--- config.mk ---
export PLATFORM = asap7
export DESIGN_NAME = ps2_key_event_ctrl
export DESIGN_NICKNAME = d
export VERILOG_FILES = /design/src/rtl/ps2_pkg.sv /design/src/rtl/ps2_event_fifo.sv /design/src/rtl/ps2_key_event_ctrl.sv
export SDC_FILE = /design/constraint.sdc
export NUM_CORES = 1
export LEC_CHECK = 0
export BUFFER_PORTS_ARGS = -buffer_cell BUFx2_ASAP7_75t_R
export CAP_MARGIN = 20
export CORE_MARGIN = 1.5
export CORE_UTILIZATION = 40
export CORNER = BC
export CTS_CLUSTER_DIAMETER = 10
export DETAILED_ROUTE_END_ITERATION = 8
export MAX_ROUTING_LAYER = M5
export PLACE_DENSITY = 0.59
export SYNTH_ARGS = -nofsm -noshare
export SYNTH_HDL_FRONTEND = slang
export SYNTH_HIERARCHICAL = 1
export SYNTH_MINIMUM_KEEP_SIZE = 0
export SYNTH_SLANG_ARGS = --single-unit
--- constraint.sdc ---
# times in ps, capacitances in fF
create_clock -name clk -period 255 [get_ports clk]
set_input_delay 25.5 -clock clk [delete_from_list [all_inputs] [get_ports clk]]
set_output_delay 25.5 -clock clk [all_outputs]
set_load 1 [all_outputs]
--- src/rtl/ps2_pkg.sv ---
// Shared constants and types for the PS/2 key event path.
// Holds the scan-code prefixes, the non-key response bytes, the parse states and the event record.
package ps2_pkg;

    localparam logic [7:0] PS2_EXT    = 8'hE0;
    localparam logic [7:0] PS2_BRK    = 8'hF0;

    localparam logic [7:0] PS2_BAT_OK = 8'hAA;
    localparam logic [7:0] PS2_ACK    = 8'hFA;
    localparam logic [7:0] PS2_ECHO   = 8'hEE;
    localparam logic [7:0] PS2_RESEND = 8'hFE;
    localparam logic [7:0] PS2_ERR0   = 8'h00;
    localparam logic [7:0] PS2_ERR1   = 8'hFF;

    typedef enum logic [1:0] {
        StIdle,
        StGotE0,
        StGotF0,
        StGotE0F0
    } ps2_state_e;

    typedef struct packed {
        logic       ext;
        logic       brk;
        logic [7:0] code;
    } ps2_event_t;

    // Keyboard status/response bytes that never form part of a key event.
    function automatic logic is_response(input logic [7:0] b);
        return (b == PS2_BAT_OK) || (b == PS2_ACK) || (b == PS2_ECHO) ||
               (b == PS2_RESEND) || (b == PS2_ERR0) || (b == PS2_ERR1);
    endfunction

endpackage

--- src/rtl/ps2_event_fifo.sv ---
// Synchronous first-word-fall-through FIFO for key events.
// A push into a full FIFO succeeds only when a pop happens in the same cycle; otherwise it is dropped.
module ps2_event_fifo #(
    parameter int unsigned DEPTH = 4,
    parameter int unsigned WIDTH = 10
) (
    input  logic                     clk,
    input  logic                     reset,
    input  logic                     push,
    input  logic [WIDTH-1:0]         push_data,
    input  logic                     pop,
    output logic                     valid,
    output logic [WIDTH-1:0]         head,
    output logic [$clog2(DEPTH):0]   count,
    output logic                     not_full,
    output logic                     drop
);

    localparam int unsigned AW = $clog2(DEPTH);
    localparam int unsigned CW = AW + 1;

    logic [WIDTH-1:0] mem_q [DEPTH];
    logic [AW-1:0]    wr_ptr_q, rd_ptr_q;
    logic [CW-1:0]    count_q, count_d;
    logic             valid_q, not_full_q;
    logic             full, pop_ok, push_ok;

    assign full    = (count_q == CW'(DEPTH));
    assign pop_ok  = pop && (count_q != '0);
    // The same-cycle pop frees a slot, so a full FIFO still accepts the push.
    assign push_ok = push && (!full || pop_ok);
    assign drop    = push && full && !pop_ok;

    always_comb begin
        count_d = count_q;
        if (push_ok && !pop_ok) begin
            count_d = count_q + CW'(1);
        end else if (pop_ok && !push_ok) begin
            count_d = count_q - CW'(1);
        end
    end

    always_ff @(posedge clk) begin
        if (reset) begin
            for (int unsigned i = 0; i < DEPTH; i++) begin
                mem_q[i] <= '0;
            end
            wr_ptr_q   <= '0;
            rd_ptr_q   <= '0;
            count_q    <= '0;
            valid_q    <= 1'b0;
            not_full_q <= 1'b1;
        end else begin
            if (push_ok) begin
                mem_q[wr_ptr_q] <= push_data;
                wr_ptr_q        <= wr_ptr_q + AW'(1);
            end
            if (pop_ok) begin
                rd_ptr_q <= rd_ptr_q + AW'(1);
            end
            count_q    <= count_d;
            valid_q    <= (count_d != '0);
            not_full_q <= (count_d != CW'(DEPTH));
        end
    end

    assign valid    = valid_q;
    assign head     = mem_q[rd_ptr_q];
    assign count    = count_q;
    assign not_full = not_full_q;

endmodule

--- src/rtl/ps2_key_event_ctrl.sv ---
// Parses PS/2 scan-code bytes into {ext, brk, code} events and queues them for the CPU I/O module.
// Define PS2_PREFIX_TIMEOUT_EN to abandon a prefix sequence after TIMEOUT_CYC idle cycles.
module ps2_key_event_ctrl
    import ps2_pkg::*;
#(
    parameter int unsigned DEPTH       = 4,
    parameter int unsigned TIMEOUT_CYC = 100000
) (
    input  logic                   clk,
    input  logic                   reset,
    input  logic                   rx_done_tick,
    input  logic [7:0]             dout,
    output logic                   rx_en,
    input  logic                   ev_rd,
    output logic                   ev_valid,
    output logic [9:0]             ev_data,
    output logic [$clog2(DEPTH):0] ev_count,
    output logic                   ovf,
    output logic                   proto_err,
    input  logic                   clr_flags
);

    ps2_state_e state_q, state_d;
    ps2_event_t push_ev;
    logic       push, perr_set, drop;
    logic       ovf_q, ovf_d, perr_q, perr_d;
    logic [9:0] head;

`ifdef PS2_PREFIX_TIMEOUT_EN
    logic [31:0] tmo_q;
    logic        timeout;

    assign timeout = (state_q != StIdle) && (tmo_q >= TIMEOUT_CYC);

    always_ff @(posedge clk) begin
        if (reset || (state_q == StIdle) || rx_done_tick) begin
            tmo_q <= '0;
        end else begin
            tmo_q <= tmo_q + 32'd1;
        end
    end
`else
    logic unused_tmo_cyc;
    assign unused_tmo_cyc = (TIMEOUT_CYC == 0);
`endif

    always_comb begin
        state_d  = state_q;
        push     = 1'b0;
        push_ev  = '0;
        perr_set = 1'b0;
        if (rx_done_tick) begin
            unique case (state_q)
                StIdle: begin
                    if (dout == PS2_EXT) begin
                        state_d = StGotE0;
                    end else if (dout == PS2_BRK) begin
                        state_d = StGotF0;
                    end else if (!is_response(dout)) begin
                        push    = 1'b1;
                        push_ev = '{ext: 1'b0, brk: 1'b0, code: dout};
                    end
                end
                StGotE0: begin
                    if (dout == PS2_BRK) begin
                        state_d = StGotE0F0;
                    end else if (dout != PS2_EXT) begin
                        push    = 1'b1;
                        push_ev = '{ext: 1'b1, brk: 1'b0, code: dout};
                        state_d = StIdle;
                    end
                end
                StGotF0, StGotE0F0: begin
                    state_d = StIdle;
                    if ((dout == PS2_EXT) || (dout == PS2_BRK)) begin
                        perr_set = 1'b1;
                    end else begin
                        push    = 1'b1;
                        push_ev = '{ext: (state_q == StGotE0F0), brk: 1'b1, code: dout};
                    end
                end
                default: state_d = StIdle;
            endcase
        end
`ifdef PS2_PREFIX_TIMEOUT_EN
        else if (timeout) begin
            state_d  = StIdle;
            perr_set = 1'b1;
        end
`endif
    end

    // A flag being set in the same cycle as clr_flags stays set.
    always_comb begin
        ovf_d  = clr_flags ? 1'b0 : ovf_q;
        perr_d = clr_flags ? 1'b0 : perr_q;
        if (drop) begin
            ovf_d = 1'b1;
        end
        if (perr_set) begin
            perr_d = 1'b1;
        end
    end

    always_ff @(posedge clk) begin
        if (reset) begin
            state_q <= StIdle;
            ovf_q   <= 1'b0;
            perr_q  <= 1'b0;
        end else begin
            state_q <= state_d;
            ovf_q   <= ovf_d;
            perr_q  <= perr_d;
        end
    end

    ps2_event_fifo #(
        .DEPTH (DEPTH),
        .WIDTH ($bits(ps2_event_t))
    ) u_fifo (
        .clk       (clk),
        .reset     (reset),
        .push      (push),
        .push_data (push_ev),
        .pop       (ev_rd),
        .valid     (ev_valid),
        .head      (head),
        .count     (ev_count),
        .not_full  (rx_en),
        .drop      (drop)
    );

    assign ev_data   = head;
    assign ovf       = ovf_q;
    assign proto_err = perr_q;

endmodule
==> results of run 1 <==
metal layers:
layer	global-route usage, %	vias up	wire [um]
M5	1.53	0	18
M3	9.81	125	343
M1	-	1189	-
M4	1.55	17	40
M7	-	-	0
M2	13.3	1585	353
M6	-	0	0
worst min-delay path by stage:
stage	from	to	cells past startpoint
floorplan	reset	proto_err	1
finish	reset	u_fifo/count[1]	3
global route	reset	u_fifo/count[1]	3
CTS	reset	u_fifo/count[1]	3
detailed placement	reset	proto_err	2
global placement	reset	proto_err	2
worst register-to-register path: cells and delay by family (launching register included):
family,cells,stage delay (ps)
DFF,1,51
buffers and inverters,2,39
AOI/OAI and AO/OA,4,75
and+or+nand+nor,3,64
Yosys cell counts, types with 2 or more instances:
library cell and instances:
DFFHQNx1 55, OA211x2 53, NAND2x1 44, AO21x1 36, INVx1 36, BUFx2 13, NOR2x1 13, AND2x2 12
AND3x1 11, OR3x1 7, BUFx6f 6, INVx2 5, OAI21x1 5, OR4x1 5, AND3x2 4, BUFx3 4
AND4x1 3, AOI211x1 2, AOI21x1 2, OA21x2 2, OR2x2 2
sequential cells by signal, summed over array words and instances (netlist names), named ones only:
signal / flops
ovf: 1
proto_err: 1
state_q: 2
u_fifo/count: 3
u_fifo/mem_q: 40
u_fifo/not_full: 1
u_fifo/rd_ptr_q: 2
u_fifo/valid: 1
u_fifo/wr_ptr_q: 2
logic make-up (layout without fill, tap and decap cells):
kind of cell	count (synthesis)	in the layout	share of synthesized area, %
AOI/OAI and AO/OA	103	103	27.0
xor gates and xnor gates	2	2	0.780
buffers and inverters	65	94	10.0
DFF	55	55	39.0
and+or+nand+nor	105	105	23.2
what timing repair did:
| item | 4_1_cts | 5_1_grt |
|---|---|---|
| endpoints found under the setup margin | 0 | 0 |
| setup buffers | 0 | 0 |
| endpoints found under the hold margin | 7 | 0 |
| hold buffers | 4 | 0 |
placed cells by master, fill, tap and decap left out, drive strengths merged, types with 4 or more instances in the layout:
master  netlist  layout
OR4           6       6
NAND2        44      44
OA211        53      53
NOR2         13      13
DFFHQN       55      55
INV          42      44
OAI21         5       5
AO21         36      36
BUF          23      50
AND3         15      15
AND2         12      12
AND4          4       4
OR3           7       7
cell type report:
type	count	area [um^2]
clock buffer	6	0.481
clock inverter	2	0.190
fill	539	55.5
inverter	42	1.97
multi-input combinational	210	21.0
sequential	55	16.0
tap	74	2.16
timing repair buffer	44	3.54
power groups by stage:
stage	logic, mW	registers [mW]	clock network [mW]
after detailed placement	0.134	0.378	0
final	0.135	0.366	0.155
after global placement	0.133	0.378	0
after floorplan	0.110	0.376	0
after global routing	0.142	0.368	0.167
after CTS	0.135	0.366	0.158
==> run metrics, run 1 <==
share of the synthesized area in the top cell type=39.0%; pin count of the biggest net entering global routing=47; TritonRoute pass-1 iters=5; initial core utilization=between 40% and 50%; total track usage=under 10%; vias per cell=between 6 and 7; reg2reg end=u_fifo/mem_q[0][7]; Worst slew margin=64.8%; drt total wl=~760 um; Final WS setup=between 10 and 15 ps; RSZ-0062 raised after global routing=false; post-DP HPWL=between 500 and 600 um; vias in the first global route=between 2,000 and 3,000; Finished Layout Cells=433; critical-path cell list=BUFx3 -> NAND2x1 -> OA211x2 -> AO21x1 -> BUFx2; Final ANT Viol Nets=0; Mapped Cells=330; ys flop type=DFFHQNx1; Core Area=a little over 100 um^2; Layout area overhead=10.3%; Final Skew=about 4.1 ps; Final min period=between 200 and 250 ps; CTS tree=done; setup_tns=0 ps; grt total ovfl=0; Die Area=between 150 and 200 um^2; clock root buffer=BUFx2; crit path DAT=between 200 and 250 ps; endpoints failing setup=0; Placement Setup Slack=approximately 15 ps; Switching Fraction=between 20 and 30%; htree depth=2; Yosys top cell by area=DFFHQNx1; kind of critical path=register to output port; sequential share of power=a little under three fifths; Critical-path top delay cell=DFFHQNx1; Final Cycle Share=approximately 95%; vias=roughly 2,900; # diodes=0; CTS Buf Count=5; Worst R2R Path Depth=9; total stage count of the critical path=5; synthesized area per cell=between 0.1 and 0.15 um^2; Max Root-Sink Buffers=2; Post-DP Area=about 44 um^2; Cells after DPL=approximately 420; final core occ=44.9%; worst r2r src=state_q[1]; Die H=between 10 and 15 um; Worst-Skew Late Latency=between 40 and 50 ps; f_max=4.13 GHz; Port Buf Inserts=29; Synth area leaders=DFFHQNx1 39%, OA211x2 15%, NAND2x1 9.4%, AO21x1 7.7%, INVx1 3.8%; Max-Cap Viols=0; delay-heaviest family, CP=buffers and inverters; WL per Instance=1.74 um; chip width=13.1 um; Lkg Pwr=about 29 nW; Post-CTS Resized=0; Final Power=approximately 0.66 mW; Clk pwr share=between 20% and 30%; # DRC=0; # clock sinks=55; Slew Limit Fails=0; data required time of the worst path=~230 ps; WP buf/inv=2; Max FO, Critical Path=40; fraction of layout cells with a size suffix above 1=between 30 and 40%; final hold violations=0; Async SR Flop Fraction=0%; Slew @ Worst Pin=~110 ps; crit end category=output port; Worst setup endpoint=ev_data[1]; clock slew at reported path FFs=between 30 and 40 ps; Hold WS=~5 ps; logic gate share of total power=about 20%; #FFs+latches synth=55; # IOs=30; NumNets Final=between 300 and 400; Syn Nets=around 340; Worst Setup Start Kind=register; first-pass GRT wire length=~1200 um; outcome=completed; 1st-iter DRT viols=about 80; reg2reg setup slack=around 18 ps; P_sw=0.190 mW; PwrDens=between 10,000 and 15,000 mW/mm^2; peak supply drop=about 4000 uV; Ys Warns=33; Routability Congestion=roughly 0.53; Worst path max stage delay=about 41 ps; Post-Syn Area=around 40 um^2; Yosys cell types=31; Hold Path Class=input pin to register; Seq/Total Area, Yosys=39.0%; Pint=~0.47 mW; Layout Cell Area excl Fill=~45 um^2; std cell rows=37
Power figures use the tool's default switching activity.
==> run 2, diff against run 1 <==
--- a/config.mk
+++ b/config.mk
@@ -11,6 +11,7 @@
 export CORE_UTILIZATION = 40
 export CORNER = BC
 export CTS_CLUSTER_DIAMETER = 10
+export CTS_CLUSTER_SIZE = 25
 export DETAILED_ROUTE_END_ITERATION = 8
 export MAX_ROUTING_LAYER = M5
 export PLACE_DENSITY = 0.59
==> constraint.sdc (replaced) <==
# times in ps, capacitances in fF
create_clock -name clk -period 200 [get_ports clk]
set_input_delay 20 -clock clk [delete_from_list [all_inputs] [get_ports clk]]
set_output_delay 20 -clock clk [all_outputs]
set_load 1 [all_outputs]
==> run metrics, run 2 (synthesis gave the netlist of run 1 again) <==
Hold WS=2.57 ps; TritonRoute pass-1 iters=4; CTS tree=done; Max-Cap Viols=0; Max Root-Sink Buffers=2; PwrDens=17,500 mW/mm^2; Layout area overhead=20.0%; first-pass GRT wire length=roughly 1400 um; endpoints failing setup=55; reg2reg setup slack=-24 ps; kind of critical path=register to register; Worst-Skew Late Latency=44 ps; crit path DAT=roughly 260 ps; initial core utilization=around two fifths; WL per Instance=between 1.5 and 2 um; outcome=finished with violations; Final Cycle Share=112%; failing checks=negative setup slack; Worst slew margin=about three quarters; Hold Path Class=input pin to register; clock root buffer=BUFx2; fraction of layout cells with a size suffix above 1=between 40% and 50%; CTS Buf Count=5; Worst R2R Path Depth=9; Worst Hold Path Cells=3; final hold violations=0; Top reg by flops=u_fifo/mem_q; Die H=around 13 um; Die Area=~170 um^2; Slew Limit Fails=0; Worst Setup Start Kind=register; vias per cell=6.53; commonest non-fill, non-tap cell in the layout=DFFHQNx1; std cell rows=37; Pint=a little over 0.6 mW; final core occ=between 40% and 50%; Max FO, Critical Path=8; Lkg Pwr=around 34 nW; Final WS setup=-23.7 ps; Core Area=around 100 um^2; NumNets Final=between 400 and 500; total track usage=under 10%; 1st-iter DRT viols=111; Layout Cell Area excl Fill=between 40 and 50 um^2; Routability Congestion=around 0.56; Clk pwr share=a little under a quarter; data required time of the worst path=between 200 and 250 ps; Switching Fraction=between 20 and 30%; vias=approximately 3,000; most frequent cells in the layout=54 x DFFHQNx1, 53 x OA211x2, 40 x NAND2x1, 36 x AO21x1, 36 x BUFx3; Slew @ Worst Pin=76.9 ps; RSZ-0062 raised after global routing=true; sequential share of power=between 50% and 60%; # clock sinks=55; vias in the first global route=2,819; f_max=4.47 GHz; post-DP HPWL=556 um; Final Skew=roughly 4.1 ps; Final min period=224 ps; Final ANT Viol Nets=0; Final Power=a little under 0.9 mW; # DRC=0; drt total wl=864 um; crit end category=register; peak supply drop=about 6200 uV; # diodes=0; grt total ovfl=0; htree depth=2; pin count of the biggest net entering global routing=between 40 and 50; P_sw=0.248 mW; max reg flops=40; Placement Setup Slack=-34.6 ps; # IOs=30; logic gate share of total power=around a quarter; chip width=roughly 13 um; clock slew at reported path FFs=roughly 37 ps; Post-DP Area=around 46 um^2; Port Buf Inserts=29
-- run 2: changes by cell type in the layout (fill, tap and decap cells not counted), sizes merged --
cell and delta:
BUF +30
-- run 2: metal layers --
layer / global-route usage (%) / routed length (um) / up-vias
M7: - / 0 / -
M5: 1.48 / 18 / 0
M6: - / 0 / 0
M4: 1.33 / 53 / 18
M1: - / - / 1248
M2: 14.9 / 379 / 1618
M3: 11.6 / 412 / 140
-- run 2: timing repair --
item | 4_1_cts | 5_1_grt
setup buffers | 2 | 1
endpoints found under the hold margin | 4 | 0
setup endpoints to repair | 56 | 56
hold buffers | 4 | 0
gates cloned | 6 | 1
pin swaps | 27 | 13
gates resized for setup | 25 | 10
-- run 2: cell type report --
| type | instances | area, um^2 |
|---|---|---|
| clock buffers | 6 | 0.481 |
| multi-input cells | 210 | 21.5 |
| clock inverters | 2 | 0.190 |
| repair buffers | 74 | 6.95 |
| well taps | 74 | 2.16 |
| fillers | 517 | 51.5 |
| flip-flops and latches | 55 | 16.1 |
| inverters | 42 | 2.01 |
-- run 2: worst paths after layout --
| kind | start | end |
|---|---|---|
| worst max-delay path | state_q[1] | u_fifo/mem_q[3][6] |
| worst min-delay path | reset | u_fifo/not_full |
| worst max register to register | state_q[1] | u_fifo/mem_q[3][6] |
| worst min register to register | u_fifo/rd_ptr_q[1] | register |
-- run 2: power groups by stage --
stage | combinational [mW] | sequential [mW] | clock (mW)
floorplan | 0.142 | 0.479 | 0
global placement | 0.186 | 0.481 | 0
detailed placement | 0.187 | 0.481 | 0
CTS | 0.198 | 0.466 | 0.200
global route | 0.214 | 0.468 | 0.210
finish | 0.204 | 0.466 | 0.196
-- run 2: metrics by stage --
| step | std cells | setup TNS (ps) |
|---|---|---|
| finish | 463 | -959 |
| global route | 463 | -1303 |
| CTS | 461 | -1037 |
| detailed placement | 441 | -1361 |
| global placement | 441 | -1277 |
| floorplan | 330 | -2109 |
-- run 2: worst max-delay path: stages, from the launching register on --
cell	delay, ps
DFFHQNx1	43
AND2x2	19
OA211x2	25
AOI211x1	15
AND2x4	21
INVx5	6
OR4x2	36
BUFx6f	19
NAND2x1	10
OA211x2	20
==> run 3, diff against run 2 <==
--- a/config.mk
+++ b/config.mk
@@ -14,7 +14,8 @@
 export CTS_CLUSTER_SIZE = 25
 export DETAILED_ROUTE_END_ITERATION = 8
 export MAX_ROUTING_LAYER = M5
-export PLACE_DENSITY = 0.59
+export PLACE_DENSITY = 0.66
+export RECOVER_POWER = 100
 export SYNTH_ARGS = -nofsm -noshare
 export SYNTH_HDL_FRONTEND = slang
 export SYNTH_HIERARCHICAL = 1
==> run metrics, run 3 (synthesis gave the netlist of run 1 again) <==
Worst-Skew Late Latency=approximately 47 ps; M4 WL=53 um; crit path DAT=between 200 and 300 ps; Lkg Pwr=around 35 nW; endpoints failing setup=56; RSZ-0062 raised after global routing=true; Final ANT Viol Nets=0; delay-heaviest family, CP=simple AND/OR/NAND/NOR gates; Port Buf Inserts=29; Routability Congestion=around 0.58; # IOs=30; htree depth=2; peak supply drop=~4700 uV; WL per Instance=1.83 um; Finished Layout Cells=464; Final Skew=5.60 ps; clock slew at reported path FFs=42 ps; initial core utilization=between 40 and 50%; top sig layer=M5; Final WS setup=-26.6 ps; number of fill cells=539; # DRC=0; most frequent CP cell=OA211x2; Slew @ Worst Pin=74.3 ps; max reg flops=40; Max-Cap Viols=0; Layout area overhead=22.1%; kind of critical path=register to register; clock root buffer=BUFx2; final hold violations=0; f_max=4.41 GHz; CTS Buf Count=5; Worst path max stage delay=about 44 ps; Die Area=about 170 um^2; 1st-iter DRT viols=between 100 and 150; most frequent cells in the layout=54 x DFFHQNx1, 53 x OA211x2, 40 x NAND2x1, 37 x INVx1, 36 x AO21x1; M3 wire len=around 450 um; Post-DP Area=46.3 um^2; Top reg by flops=u_fifo/mem_q; Hold Path Class=input pin to register; vias=around 3,000; chip width=13.1 um; CTS tree=done; # diodes=0; Max Root-Sink Buffers=2; M2 wire length=between 300 and 400 um; Final Power=roughly 0.94 mW; std cell rows=37; WP buf/inv=2; drt total wl=848 um; Max FO, Critical Path=10; Core Area=roughly 100 um^2; vias in the first global route=roughly 2,800; commonest non-fill, non-tap cell in the layout=DFFHQNx1; PwrDens=roughly 19,000 mW/mm^2; Final Cycle Share=113%; data required time of the worst path=~240 ps; grt total ovfl=0; first-pass GRT wire length=1290 um; Cells after DPL=440; FF/Latch Area=~16 um^2; critical-path cell list=AND2x2 -> OA211x2 -> AOI211x1 -> AND2x4 -> INVx5 -> OR4x2 -> BUFx6f -> NAND2x1 -> OA211x2; Final min period=between 200 and 250 ps; post-DP HPWL=around 550 um; Worst Setup Start Kind=register; fraction of layout cells with a size suffix above 1=44.4%; area of the multi-input gates=~22 um^2; Slew Limit Fails=0; TritonRoute pass-1 iters=4; # clock sinks=55; Worst slew margin=between 70% and 80%; total track usage=roughly 7.1%; Critical-path top delay cell=DFFHQNx1; outcome=finished with violations; crit end category=register; Die H=around 13 um; failing checks=negative setup slack; pin count of the biggest net entering global routing=46; vias per cell=around 6.6; Layout Cell Area excl Fill=between 50 and 60 um^2; NumNets Final=between 400 and 500
==> run 3: cell count changes in the layout (fill, tap and decap cells not counted), sizes merged <==
cell     before  now
BUF          80   81
CKINVDC       0    1
INV          44   43
==> run 3: worst register-to-register path: cells and delay by family (launching register included) <==
kind | cells | stage delay (ps)
buffers and inverters | 2 | 26
AOI/OAI and AO/OA | 3 | 62
DFF | 1 | 44
and+or+nand+nor | 4 | 85
==> run 3: routing by layer <==
layer,up-vias,GRT usage (%)
M4,28,1.44
M3,154,11.8
M2,1615,11.5
M7,-,-
M6,0,-
M1,1250,-
M5,0,1.80
==> run 3: power by group <==
part,switching [mW],internal [mW]
sequential,0.0170,0.450
clock,0.156,0.115
combinational,0.0909,0.114
==> run 3: final cells by class <==
type	instances	area share [%]
multi-input cells	210	43.0
clock buffers	6	1.60
inverters	42	3.92
well taps	74	4.30
flip-flops and latches	55	32.0
clock inverters	2	0.930
repair buffers	75	14.2
==> run 3: per-stage QoR <==
stage	utilization, %	hold WS (ps)	worst slack [ps]	TNS, ps
4_1_cts	47.9	0.480	-27.9	-976
5_1_grt	49.7	0.0816	-32.8	-1394
3_5_place_dp	45.9	36.1	-31.0	-1106
6_report	49.7	0.759	-26.6	-1087
3_3_place_gp	45.9	35.5	-31.6	-1139
2_1_floorplan	-	14.7	-54.4	-2109
==> run 3: path summary, 6_finish.rpt <==
kind | slack [ps] | end | start | depth (start not counted)
worst max-delay path | -27 | u_fifo/mem_q[3][1] | state_q[0] | 9
worst min-delay path | 0.8 | u_fifo/not_full | reset | 3
worst max register to register | -27 | u_fifo/mem_q[3][1] | state_q[0] | 9
worst min register to register | 49 | register | u_fifo/rd_ptr_q[1] | 2
==> run 3: timing repair <==
item / in CTS / in global routing
setup endpoints to repair: 55 / 57
cloned: 0 / 5
gates resized for setup: 9 / 30
hold endpoints to repair: 7 / 2
setup buffers: 1 / 6
hold buffers: 4 / 2
pin swaps: 5 / 13
